[config.mk]
export PLATFORM = asap7
export DESIGN_NAME = fetch_sequencer_flat
export DESIGN_NICKNAME = d
export VERILOG_FILES = /design/src/rtl/fetch_pkg.sv /design/src/rtl/fetch_sequencer_if.sv /design/src/rtl/pc_next_sel.sv /design/src/rtl/fetch_sequencer.sv /design/src/flat_wrapper.sv
export SDC_FILE = /design/constraint.sdc
export NUM_CORES = 1
export LEC_CHECK = 0
export BUFFER_PORTS_ARGS = -buffer_cell BUFx2_ASAP7_75t_R
export CAP_MARGIN = 20
export CORE_MARGIN = 1
export CORE_UTILIZATION = 47
export CORNER = BC
export DETAILED_ROUTE_END_ITERATION = 16
export PLACE_DENSITY = 0.85
export SYNTH_ARGS = -nofsm -noshare
export SYNTH_HDL_FRONTEND = slang
export SYNTH_HIERARCHICAL = 1
export SYNTH_MINIMUM_KEEP_SIZE = 0
export SYNTH_SLANG_ARGS = --single-unit
[constraint.sdc]
# times in ps, capacitances in fF
create_clock -name clk -period 200 [get_ports clk]
set_input_delay 40 -clock clk [delete_from_list [all_inputs] [get_ports clk]]
set_output_delay 40 -clock clk [all_outputs]
set_load 1 [all_outputs]
[src/rtl/fetch_pkg.sv]
// ---------------------------------------------------------------------------
// fetch_pkg
//   Shared definitions for the fetch sequencer:
//     PC_W      program counter / fetch address width
//     INSTR_W   instruction word width
//     TO_W      width of the FETCH timeout counter
//     state_e   sequencer FSM states
// ---------------------------------------------------------------------------
package fetch_pkg;

   localparam int PC_W    = 15;
   localparam int INSTR_W = 32;
   localparam int TO_W    = 8;

   typedef enum logic [2:0] {
      ST_IDLE,
      ST_FETCH,
      ST_WAIT_EXEC,
      ST_HALTED,
      ST_ERROR
   } state_e;

endpackage : fetch_pkg

[src/rtl/fetch_sequencer_if.sv]
// ---------------------------------------------------------------------------
// fetch_sequencer_if
//   Instruction-memory request bus between the sequencer and the memory.
//     imem_req    request, high for the whole FETCH state (sequencer -> mem)
//     imem_addr   fetch address                           (sequencer -> mem)
//     imem_ready  data valid this cycle                   (mem -> sequencer)
//     imem_rdata  instruction word, valid with imem_ready (mem -> sequencer)
//   Modports: master = sequencer side, slave = memory side.
// ---------------------------------------------------------------------------
interface fetch_sequencer_if
   import fetch_pkg::*;
();

   logic               imem_req;
   logic [PC_W-1:0]    imem_addr;
   logic               imem_ready;
   logic [INSTR_W-1:0] imem_rdata;

   modport master (
      output imem_req,
      output imem_addr,
      input  imem_ready,
      input  imem_rdata
   );

   modport slave (
      input  imem_req,
      input  imem_addr,
      output imem_ready,
      output imem_rdata
   );

endinterface : fetch_sequencer_if

[src/rtl/pc_next_sel.sv]
// ---------------------------------------------------------------------------
// pc_next_sel
//   Combinational next-PC select applied when the execute stage finishes.
//   Priority: halt (hold pc) > jump_taken (jump_target) > pc+1.
//   The increment wraps modulo 2^PC_W with no overflow indication.
//     pc_i          current program counter
//     halt_i        current instruction is a halt
//     jump_taken_i  current instruction redirects
//     jump_target_i redirect address
//     pc_next_o     selected next program counter
// ---------------------------------------------------------------------------
module pc_next_sel
   import fetch_pkg::*;
(
   input  logic [PC_W-1:0] pc_i,
   input  logic            halt_i,
   input  logic            jump_taken_i,
   input  logic [PC_W-1:0] jump_target_i,
   output logic [PC_W-1:0] pc_next_o
);

   always_comb begin
      if (halt_i) begin
         pc_next_o = pc_i;
      end else if (jump_taken_i) begin
         pc_next_o = jump_target_i;
      end else begin
         // Carry out of the top bit is dropped, giving 7FFF -> 0000.
         pc_next_o = pc_i + PC_W'(1);
      end
   end

endmodule : pc_next_sel

[src/rtl/fetch_sequencer.sv]
// ---------------------------------------------------------------------------
// fetch_sequencer
//   Sequences instruction fetch and execute handshakes:
//   IDLE -> FETCH -> WAIT_EXEC -> FETCH ... until HALTED or ERROR (timeout).
//   Ports:
//     clk, rst      clock, synchronous active-high reset
//     start         begin execution from pc (IDLE only)
//     imem          instruction-memory bus (master side)
//     ex_done       execute stage finished (WAIT_EXEC only)
//     jump_taken, jump_target, halt   sampled with ex_done
//     instr         last fetched instruction
//     instr_valid   one-cycle pulse when instr updates
//     pc            program counter (also drives imem_addr)
//     busy          high in FETCH or WAIT_EXEC
//     error         high in ERROR
// ---------------------------------------------------------------------------
module fetch_sequencer
   import fetch_pkg::*;
#(
   parameter logic [PC_W-1:0] RESET_PC = 15'd0,
   parameter int unsigned     TIMEOUT  = 16     // legal range 1..255
) (
   input  logic               clk,
   input  logic               rst,
   input  logic               start,
   fetch_sequencer_if.master  imem,
   input  logic               ex_done,
   input  logic               jump_taken,
   input  logic [PC_W-1:0]    jump_target,
   input  logic               halt,
   output logic [INSTR_W-1:0] instr,
   output logic               instr_valid,
   output logic [PC_W-1:0]    pc,
   output logic               busy,
   output logic               error
);

   localparam logic [TO_W-1:0] TIMEOUT_C = TO_W'(TIMEOUT);

   state_e             state_q, state_d;
   logic [PC_W-1:0]    pc_q, pc_d;
   logic [INSTR_W-1:0] instr_q, instr_d;
   logic               instr_valid_q, instr_valid_d;
   logic [TO_W-1:0]    cnt_q, cnt_d;
   logic [PC_W-1:0]    pc_next;

   pc_next_sel u_pc_next_sel (
      .pc_i          (pc_q),
      .halt_i        (halt),
      .jump_taken_i  (jump_taken),
      .jump_target_i (jump_target),
      .pc_next_o     (pc_next)
   );

   always_comb begin
      // NOTE: every always_comb output gets a default first so no path infers a latch.
      state_d       = state_q;
      pc_d          = pc_q;
      instr_d       = instr_q;
      instr_valid_d = 1'b0;
      cnt_d         = cnt_q;

      case (state_q)
         ST_IDLE: begin
            if (start) begin
               state_d = ST_FETCH;
               cnt_d   = '0;
            end
         end
         ST_FETCH: begin
            // A ready in the same cycle the counter would hit TIMEOUT wins.
            if (imem.imem_ready) begin
               instr_d       = imem.imem_rdata;
               instr_valid_d = 1'b1;
               state_d       = ST_WAIT_EXEC;
            end else begin
               cnt_d = cnt_q + TO_W'(1);
               if (cnt_d == TIMEOUT_C) begin
                  state_d = ST_ERROR;
               end
            end
         end
         ST_WAIT_EXEC: begin
            if (ex_done) begin
               pc_d = pc_next;
               if (halt) begin
                  state_d = ST_HALTED;
               end else begin
                  state_d = ST_FETCH;
                  cnt_d   = '0;
               end
            end
         end
         default: begin
            // HALTED and ERROR are left only through rst.
         end
      endcase
   end

   // NOTE: sequential state uses non-blocking assignments so every flop samples pre-edge values.
   always_ff @(posedge clk) begin
      if (rst) begin
         state_q       <= ST_IDLE;
         pc_q          <= RESET_PC;
         instr_q       <= '0;
         instr_valid_q <= 1'b0;
         cnt_q         <= '0;
      end else begin
         state_q       <= state_d;
         pc_q          <= pc_d;
         instr_q       <= instr_d;
         instr_valid_q <= instr_valid_d;
         cnt_q         <= cnt_d;
      end
   end

   assign imem.imem_req  = (state_q == ST_FETCH);
   assign imem.imem_addr = pc_q;
   assign instr          = instr_q;
   assign instr_valid    = instr_valid_q;
   assign pc             = pc_q;
   assign busy           = (state_q == ST_FETCH) || (state_q == ST_WAIT_EXEC);
   assign error          = (state_q == ST_ERROR);

endmodule : fetch_sequencer

[src/flat_wrapper.sv]
// flat-port wrapper written by rule: the top's interface ports become plain ports
module fetch_sequencer_flat import fetch_pkg::*;
#(
   parameter logic [PC_W-1:0] RESET_PC = 15'd0,
   parameter int unsigned     TIMEOUT  = 16                          
)
  (clk, rst, start, ex_done, jump_taken, jump_target, halt, instr, instr_valid, pc, busy, error, imem_imem_req, imem_imem_addr, imem_imem_ready, imem_imem_rdata);
  fetch_sequencer_if imem_i ();
  input  logic clk;
  input  logic rst;
  input  logic start;
  input  logic ex_done;
  input  logic jump_taken;
  input  logic [PC_W-1:0] jump_target;
  input  logic halt;
  output logic [INSTR_W-1:0] instr;
  output logic instr_valid;
  output logic [PC_W-1:0] pc;
  output logic busy;
  output logic error;
  output wire logic [$bits(imem_i.imem_req)-1:0] imem_imem_req;
  output wire logic [$bits(imem_i.imem_addr)-1:0] imem_imem_addr;
  input wire logic [$bits(imem_i.imem_ready)-1:0] imem_imem_ready;
  input wire logic [$bits(imem_i.imem_rdata)-1:0] imem_imem_rdata;
  assign imem_imem_req = imem_i.imem_req;
  assign imem_imem_addr = imem_i.imem_addr;
  assign imem_i.imem_ready = imem_imem_ready;
  assign imem_i.imem_rdata = imem_imem_rdata;
  fetch_sequencer #(.RESET_PC(RESET_PC), .TIMEOUT(TIMEOUT)) u_core (.clk(clk), .rst(rst), .start(start), .imem(imem_i), .ex_done(ex_done), .jump_taken(jump_taken), .jump_target(jump_target), .halt(halt), .instr(instr), .instr_valid(instr_valid), .pc(pc), .busy(busy), .error(error));
endmodule
==> flow_summary.yaml, run 1 <==
route:
  remaining_drc_errors: 0
  m4RoutedLength_um: 112
  m2_length_um: 426
  vias_per_cell: 6.824
  routedWlPerCell_um: 1.819
  wl_m3_um: 506
  postRouteWirelength_mm: 1.095
  count_of_vias_placed_by_the_detailed_router: 4108
  detail_route.first_pass.iterations: 4
  drtAntennaViolNets: 0
  first_iter_violations: 91
worst_setup_path:
  worstSetupEndpointType: "output port"
  r2r-end: "u_core/imem.imem_addr[9]$_SDFFE_PP0P_"
  crit_start: "u_core/state_q[0]$_SDFFE_PP0P_"
  worst_ep_arrival_time_ps: 155
  timing.reg2reg.worst_path_depth: 6
  rr_startpoint: "u_core/imem.imem_addr[2]$_SDFFE_PP0P_"
  r2r_slack_ps: 8
  path_max_fanout: 2
  worst-endpoint-required_ps: 160
  worst_setup_path_start_kind: "flip-flop"
  criticalPathCategory: "reg -> out"
synthesis:
  postSynthCellCount: 404
  syn-num-nets: 458
  synth_area_sq_um: 48.01
  synthDistinctLibCells: 36
  synth-seq-area-share: 0.3583
  syn_area_per_cell_sq_um: 0.1188
  ys_seq_elements: 59
  synthesis_warnings: 34
power:
  sequentialPowerShare: 0.347
  power_report.internal_total_w: 0.001170
  p_comb_frac: 0.338
  static_leakage_power_nw: 40.23
  peakVddDrop_v: 0.01147
  p_per_area_nw_per_um2: 26700
  netSwitchingPower_w: 0.0004617
  switching_share: 0.2830
  clock_power_share: 0.315
sta:
  setup_repair_after_global_routing_missed_its_margin: "true"
  final_clock_period_utilization_by_the_worst_path: 0.9767
  hold_viol: 0
  worst_slew_pin_slew_ps: 73.43
  tns_ps: 0
  setup_viol: 0
  max-slew-margin-rel: 0.7705
  worst_clock_skew_ps: 5.079
  finalMaxSlewViolations: 0
  finalCriticalPeriod_ps: 195.3
  maxClockFrequency_ghz: 5.119
min_path:
  worst_hold_path_type: "in -> reg"
  hold_path.startpoint: "imem_imem_rdata[11]"
  min_delay_worst_endpoint: "u_core/instr[11]$_SDFFE_PP0P_"
  min_path_cells: 2
placed_design:
  port_buffers: 119
  gp_congestion: 0.5157
  dp_hpwl_um: 811.4
global_routing:
  grt_max_degree: 34
  gr-total-overflow: 0
  first_global_vias: 3915
  gr-usage-all-layers: 0.08958
  grt_first_pass_wirelength_mm: 1.749
floorplanning:
  pin_count: 120
  dieHeight_um: 12.11
  floorplan.rows: 37
  core_sq_um: 100.3
  fp.dieW_um: 12.11
  initial_utilization: 0.4785
  die-area_sq_um: 146.6
clock_network:
  ctsRootBufferMaster: "BUFx2"
  path_clk_slew_ps: 27
  cts_htree_levels: 3
  worstSkewPairLatency_ps: 47
  max-clock-path-buffers: 2
  cts_tree: "built"
  cts_inserted_buffers: 9
  numClockSinks: 59
outcome:
  status: "complete, no violations"
finish:
  diodes: 0
  drive_gt1_frac: 0.4962
  fin_nets: 577
  layout-area-overhead-vs-synth_pct: 27.27
  share_of_the_core_filled_with_cells_in_the_final_layout: 0.6090
job:
  timing.max_cap.violations: 0
critical path, stage by stage, from the launching register on:
cell      delay, ps
DFFHQNx1         44
BUFx3            18
XOR2x2           23
AND2x2           14
BUFx3            12
layout make-up:
class                      instances  area [sq um]
inverter                          74         3.281
sequential                        59         17.20
clock buffer                      14         2.435
multi-input combinational        226         23.98
clock inverter                     2        0.1458
fill                             540         39.23
tap                               74         2.158
timing repair buffer             153         11.90
cell usage after synthesis (all sizes together):
master	number	area, sq um
INV	74	3.251
DFFHQN	59	17.20
OA211	51	5.949
AO21	45	3.937
BUF	45	3.747
NAND2	31	2.770
OA21	14	1.429
OR3	11	1.006
AND3	10	0.9914
AND4	10	1.094
AOI21	8	0.9331
NOR2	7	0.6124
AND2	6	0.5249
AO32	5	0.5832
OA22	5	0.7290
OR4	5	0.5103
AO221	3	0.4666
AO22	3	0.3937
AOI211	2	0.3499
AOI22	2	0.2916
OAI21	2	0.2333
OR5	2	0.2333
AND5	1	0.2916
NAND3	1	0.1604
NOR3	1	0.1604
XOR2	1	0.1604
stage by stage:
stage / hold slack [ps] / instances / setup slack [ps] / power, W / cell area, sq um
floorplan: 44.38 / 404 / -2.519 / 0.0009816 / 48.03
global placement: 45.14 / 581 / 9.159 / 0.001107 / 57.82
detailed placement: 47.06 / 581 / 7.232 / 0.001113 / 57.82
CTS: 9.544 / 603 / 1.836 / 0.001634 / 61.12
global route: 6.299 / 602 / -2.990 / 0.001677 / 61.10
finish: 10.74 / 602 / 4.653 / 0.001632 / 61.10
how the worst max path moves through the flow:
stage | to | slack (ps) | depth (start not counted)
after floorplan | u_core/imem.imem_addr[9]$_SDFFE_PP0P_ | -3 | 7
after global placement | u_core/imem.imem_addr[9]$_SDFFE_PP0P_ | 9 | 6
after detailed placement | u_core/imem.imem_addr[9]$_SDFFE_PP0P_ | 7 | 6
after CTS | busy | 2 | 4
after global routing | busy | -3 | 4
final | busy | 5 | 4
layer usage:
metal,vias to the layer above,global-route usage,part of all wire
M7,-,0,0
M6,0,0,0
M5,0,0.03494,0.046
M4,63,0.03161,0.10
M3,288,0.1732,0.46
M2,2142,0.1993,0.39
M1,1615,-,-
sequential cells by signal, indices dropped and copies added (netlist names):
| signal | flops |
|---|---|
| u_core/state_q | 3 |
| u_core/imem.imem_addr | 15 |
| u_core/instr_valid | 1 |
| u_core/instr | 32 |
| u_core/cnt_q | 8 |
power by group through the flow:
| stage | sequential (W) | clock (W) | combinational, W |
|---|---|---|---|
| CTS | 0.000566 | 0.000517 | 0.000551 |
| global placement | 0.000585 | 0 | 0.000522 |
| finish | 0.000566 | 0.000514 | 0.000551 |
| global route | 0.000569 | 0.000532 | 0.000576 |
| detailed placement | 0.000585 | 0 | 0.000528 |
| floorplan | 0.000585 | 0 | 0.000397 |
logic make-up after synthesis:
logic type,Yosys count,share of synthesized area
xor+xnor,1,0.003340
buf+inv,119,0.1458
simple gates,85,0.1740
compound gates,140,0.3186
flops,59,0.3583
timing repair:
| item | 4_1_cts | 5_1_grt |
|---|---|---|
| endpoints found under the setup margin | 2 | 3 |
| resized for setup | 3 | 2 |
| hold buffers | 0 | 0 |
| pin swaps | 1 | 1 |
| setup buffers | 6 | 0 |
cells in the final DEF, fill, tap and decap left out, drive strengths merged:
cell and n:
AOI211 2, OR3 11, OA211 51, OA21 14, AOI21 8, INV 76, NAND3 1, NAND2 31
AND4 10, AOI22 2, BUF 167, AO32 5, DFFHQN 59, AO21 45, NOR3 1, AND5 1
OR4 5, XOR2 1, NOR2 7, AND2 6, OAI21 2, AND3 10, AO22 3, AO221 3
OA22 5, OR5 2
Note: power is estimated with default switching activity, not from simulation.
==> inputs of run 2 (changes only) <==
BUFFER_PORTS_ARGS = default   (was -buffer_cell BUFx2_ASAP7_75t_R)
CORE_ASPECT_RATIO = 0.9   (was default)
CORE_UTILIZATION = 57   (was 47)
DONT_BUFFER_PORTS = 1   (was default)
GPL_TIMING_DRIVEN = 0   (was default)
==> flow_summary.yaml, run 2 (synthesis results as in run 1) <==
sta:
  finalMaxSlewViolations: 0
  hold_viol: 0
  finalCriticalPeriod_ps: 200.1
  setup_repair_after_global_routing_missed_its_margin: "true"
  max-slew-margin-rel: 0.8583
  setup_viol: 1
  final_clock_period_utilization_by_the_worst_path: 1.000
  finalWorstSetupSlack_ps: -0.07996
  worst_hold_margin_ps: 9.618
  worst_slew_pin_slew_ps: 45.35
  maxClockFrequency_ghz: 4.998
  worst_clock_skew_ps: 4.124
route:
  first_iter_violations: 92
  count_of_vias_placed_by_the_detailed_router: 3895
  detail_route.first_pass.iterations: 3
  routedWlPerCell_um: 2.048
  postRouteWirelength_mm: 1.075
  remaining_drc_errors: 0
  vias_per_cell: 7.419
  drtAntennaViolNets: 0
finish:
  final_common_cell: "BUFx2"
  drive_gt1_frac: 0.4276
  highest_count_cells_in_the_layout_ignoring_fill_and_taps: "78 x BUFx2, 68 x INVx1, 59 x DFFHQNx1, 51 x OA211x2, 45 x AO21x1"
  diodes: 0
  largest_register_ff_count: 32
  fin_nets: 512
  share_of_the_core_filled_with_cells_in_the_final_layout: 0.6867
  layout-area-overhead-vs-synth_pct: 15.06
floorplanning:
  floorplan.rows: 31
  core_sq_um: 80.45
  fp.dieW_um: 11.67
  dieHeight_um: 10.71
  initial_utilization: 0.5968
  die-area_sq_um: 125.0
  pin_count: 120
power:
  peakVddDrop_v: 0.008631
  p_per_area_nw_per_um2: 25970
  static_leakage_power_nw: 35.77
global_routing:
  grt_max_degree: 13
  global_route.usage.m4: 0.04831
  first_global_vias: 3476
  grt-busiest-layer: "M2"
  gr-total-overflow: 0
  grt_first_pass_wirelength_mm: 1.669
  gr-usage-all-layers: 0.1035
  grt_use_m3: 0.1854
  grt_util_m2: 0.2306
worst_setup_path:
  rr_startpoint: "u_core/imem.imem_addr[1]$_SDFFE_PP0P_"
  worst-endpoint-required_ps: 239
  worstSetupEndpointType: "flip-flop"
  worst_ep_arrival_time_ps: 239
  crit_start: "u_core/imem.imem_addr[1]$_SDFFE_PP0P_"
  r2r_slack_ps: -0.08
  worst_setup_path_start_kind: "flip-flop"
  criticalPathCategory: "reg -> reg"
  r2r-end: "u_core/imem.imem_addr[9]$_SDFFE_PP0P_"
  timing.reg2reg.worst_path_depth: 7
  worstSetupEndpoint: "u_core/imem.imem_addr[9]$_SDFFE_PP0P_"
  path_max_fanout: 7
clock_network:
  worstSkewPairLatency_ps: 46
  ctsRootBufferMaster: "BUFx2"
  path_clk_slew_ps: 29
  cts_inserted_buffers: 9
  cts_tree: "built"
  numClockSinks: 59
  max-clock-path-buffers: 2
  cts_htree_levels: 3
placed_design:
  dp_hpwl_um: 766.6
  gp_congestion: 0.5577
  port_buffers: 0
  pre_cts_ws_ps: -11.75
outcome:
  status: "finished with violations"
  violated_checks: "setup timing"
job:
  timing.max_cap.violations: 0
min_path:
  worst_hold_path_type: "in -> reg"
run 2: worst min-delay path by stage:
stage	from	endpoint	slack (ps)	cells past startpoint
global route	imem_imem_rdata[16]	u_core/instr[16]$_SDFFE_PP0P_	7	2
CTS	imem_imem_rdata[16]	u_core/instr[16]$_SDFFE_PP0P_	10	2
floorplan	u_core/cnt_q[7]$_SDFFE_PP0P_	u_core/cnt_q[7]$_SDFFE_PP0P_	44	2
finish	imem_imem_rdata[16]	u_core/instr[16]$_SDFFE_PP0P_	10	2
detailed placement	u_core/cnt_q[7]$_SDFFE_PP0P_	u_core/cnt_q[7]$_SDFFE_PP0P_	46	2
global placement	u_core/cnt_q[7]$_SDFFE_PP0P_	u_core/cnt_q[7]$_SDFFE_PP0P_	45	2
run 2: what timing repair did:
action / in CTS / in global routing
pin swaps: 3 / 3
hold buffers: 32 / 0
endpoints found under the hold margin: 32 / 0
endpoints found under the setup margin: 9 / 9
resized for setup: 7 / 2
setup buffers: 6 / 4
gates cloned: 1 / 0
run 2: layout make-up:
type | count | area [sq um]
flip-flops and latches | 59 | 17.20
clock inverters | 5 | 0.4957
plain buffers | 45 | 3.995
well taps | 62 | 1.808
fillers | 410 | 25.21
multi-input cells | 226 | 23.81
inverters | 74 | 3.324
clock buffers | 11 | 1.327
repair buffers | 43 | 3.281
run 2: where the power goes:
part / switching, W / leakage, nW / internal (W)
sequential: 0.0000218 / 9.66 / 0.000544
clock: 0.000200 / 1.47 / 0.000181
combinational: 0.000241 / 24.6 / 0.000248
run 2: through the flow:
stage	instances	total power, W	setup TNS (ps)	area, sq um
floorplan	404	0.0009816	-2.728	48.03
global placement	466	0.001019	-51.48	49.83
detailed placement	466	0.001024	-43.69	49.83
CTS	521	0.001424	-0.8007	54.86
global route	525	0.001475	-28.73	55.24
finish	525	0.001435	-0.07996	55.24
run 2: critical path, stage by stage, from the launching register on:
cell,delay (ps)
DFFHQNx1,44
INVx2,12
BUFx6f,14
AND5x2,38
AND3x4,25
AND3x1,18
AO221x2,20
OA211x2,19
run 2: routing by layer:
metal	vias up	wire [um]	share of wire
M1	1485	-	-
M3	351	457	0.43
M5	0	77	0.072
M2	1981	401	0.37
M7	-	0	0
M4	78	139	0.13
M6	0	0	0
==> inputs of run 3 (changes only) <==
CORE_UTILIZATION = 59   (was 57)
CTS_BUF_LIST = BUFx8_ASAP7_75t_R   (was default)
HOLD_SLACK_MARGIN = 5.0   (was default)
PLACE_DENSITY = 0.87   (was 0.85)
==> flow_summary.yaml, run 3 (synthesis results as in run 1) <==
worst_setup_path:
  crit_path_max_incr_delay_ps: 42
  rr_startpoint: "u_core/imem.imem_addr[0]$_SDFFE_PP0P_"
  critical_path.cell_chain: "INVx2 -> BUFx6f -> AND5x2 -> AND3x4 -> AND3x1 -> AO221x2 -> OA211x2"
  crit_start: "u_core/imem.imem_addr[0]$_SDFFE_PP0P_"
  criticalPathCategory: "reg -> reg"
  path_max_fanout: 6
  worstSetupEndpointType: "flip-flop"
  worst_setup_path_start_kind: "flip-flop"
  critical-path-slowest-cell: "DFFHQNx1"
  r2r_slack_ps: 1
  worst-endpoint-required_ps: 232
  worst_ep_arrival_time_ps: 231
placed_design:
  port_buffers: 0
  place.detailed.instances: 466
  dp_hpwl_um: 767.3
  gp_congestion: 0.5512
finish:
  fill_cells: 416
  area_of_the_multi_input_gates_sq_um: 23.93
  highest_count_cells_in_the_layout_ignoring_fill_and_taps: "69 x INVx1, 59 x DFFHQNx1, 51 x OA211x2, 45 x AO21x1, 36 x BUFx2"
  share_of_the_core_filled_with_cells_in_the_final_layout: 0.6680
  drive_gt1_frac: 0.3747
  sequential_cell_area_sq_um: 17.20
  final_common_cell: "INVx1"
  largest_register_ff_count: 32
  layout.cells.non_filler: 489
  fin_nets: 476
  diodes: 0
  layout-area-overhead-vs-synth_pct: 10.05
sta:
  final_clock_period_utilization_by_the_worst_path: 0.9944
  tns_ps: 0
  hold_viol: 0
  setup_viol: 0
  finalCriticalPeriod_ps: 198.9
  finalMaxSlewViolations: 0
  setup_repair_after_global_routing_missed_its_margin: "true"
  worst_clock_skew_ps: 2.268
  worst_slew_pin_slew_ps: 45.50
  maxClockFrequency_ghz: 5.028
  max-slew-margin-rel: 0.8578
  worst_hold_margin_ps: 8.839
route:
  m2_length_um: 363
  first_iter_violations: 111
  remaining_drc_errors: 0
  count_of_vias_placed_by_the_detailed_router: 3720
  routedWlPerCell_um: 2.117
  drtAntennaViolNets: 0
  wl_m3_um: 450
  vias_per_cell: 7.607
  detail_route.first_pass.iterations: 4
  postRouteWirelength_mm: 1.035
  m4RoutedLength_um: 148
job:
  timing.max_cap.violations: 0
clock_network:
  cts_inserted_buffers: 9
  ctsRootBufferMaster: "BUFx8"
  cts_hold_repair.buffers: 0
  worstSkewPairLatency_ps: 40
  cts_tree: "built"
  path_clk_slew_ps: 12
  cts_htree_levels: 3
  max-clock-path-buffers: 2
  numClockSinks: 59
min_path:
  hold_path.startpoint: "imem_imem_rdata[20]"
  worst_hold_path_type: "in -> reg"
power:
  static_leakage_power_nw: 34.11
  peakVddDrop_v: 0.009280
  p_per_area_nw_per_um2: 27570
global_routing:
  first_global_vias: 3353
  gr-usage-all-layers: 0.1022
  grt_first_pass_wirelength_mm: 1.607
  gr-total-overflow: 0
  grt_max_degree: 13
outcome:
  status: "complete, no violations"
floorplanning:
  dieHeight_um: 10.56
  fp.dieW_um: 11.51
  initial_utilization: 0.6070
  floorplan.rows: 31
  core_sq_um: 79.10
  pin_count: 120
  die-area_sq_um: 121.5
## run 3: cell types whose count changed in the layout (fill, tap and decap cells not counted), moves of 2 or more
| cell | delta |
|---|---|
| BUFx8 | +9 |
| INVx4 | +2 |
| BUFx2 | -42 |
| BUFx3 | -4 |
## run 3: worst paths after layout
kind,to,cells past startpoint
worst max register to register,u_core/imem.imem_addr[9]$_SDFFE_PP0P_,7
worst min-delay path,u_core/instr[20]$_SDFFE_PP0P_,1
worst max-delay path,u_core/imem.imem_addr[9]$_SDFFE_PP0P_,7
worst min register to register,u_core/cnt_q[7]$_SDFFE_PP0P_,2
## run 3: worst max-delay path: cells and delay by family, from the launching register on
family	cells	cell delay [ps]
simple gates	3	81
flops	1	42
compound gates	2	38
buf+inv	2	28
## run 3: power breakdown
group          switching [W]  leakage (nW)  internal [W]
sequential         0.0000212          9.66      0.000549
combinational       0.000233          22.6      0.000223
clock               0.000204          1.86      0.000226
total               0.000458          34.1      0.000999
## run 3: what timing repair did
action	4_1_cts	5_1_grt
cloned	1	0
resized for setup	3	3
pin swaps	1	3
setup buffers	2	4
setup endpoints to repair	8	5
## run 3: per-layer routing
layer,up-vias,track usage,share of wire
M7,-,0,0
M6,0,0,0
M5,0,0.04157,0.070
M4,76,0.05119,0.14
M3,326,0.1825,0.43
M2,1901,0.2283,0.35
M1,1417,-,-
## run 3: final cells by class
| cell class | count | area share |
|---|---|---|
| Multi-Input combinational cell | 227 | 0.4528 |
| Clock inverter | 7 | 0.01214 |
| Sequential cell | 59 | 0.3256 |
| Tap cell | 62 | 0.03422 |
| Inverter | 74 | 0.06264 |
| Timing Repair Buffer | 6 | 0.009934 |
| Buffer | 45 | 0.07285 |
| Clock buffer | 9 | 0.02980 |
## run 3: per-stage QoR
step           area, sq um  worst slack, ps  total power, W
3_5_place_dp         49.83           -12.26        0.001023
5_1_grt              52.84           -2.141        0.001496
3_3_place_gp         49.83           -11.55        0.001017
2_1_floorplan        48.03           -2.519       0.0009816
6_report             52.84            1.120        0.001457
4_1_cts              52.44           0.2453        0.001457
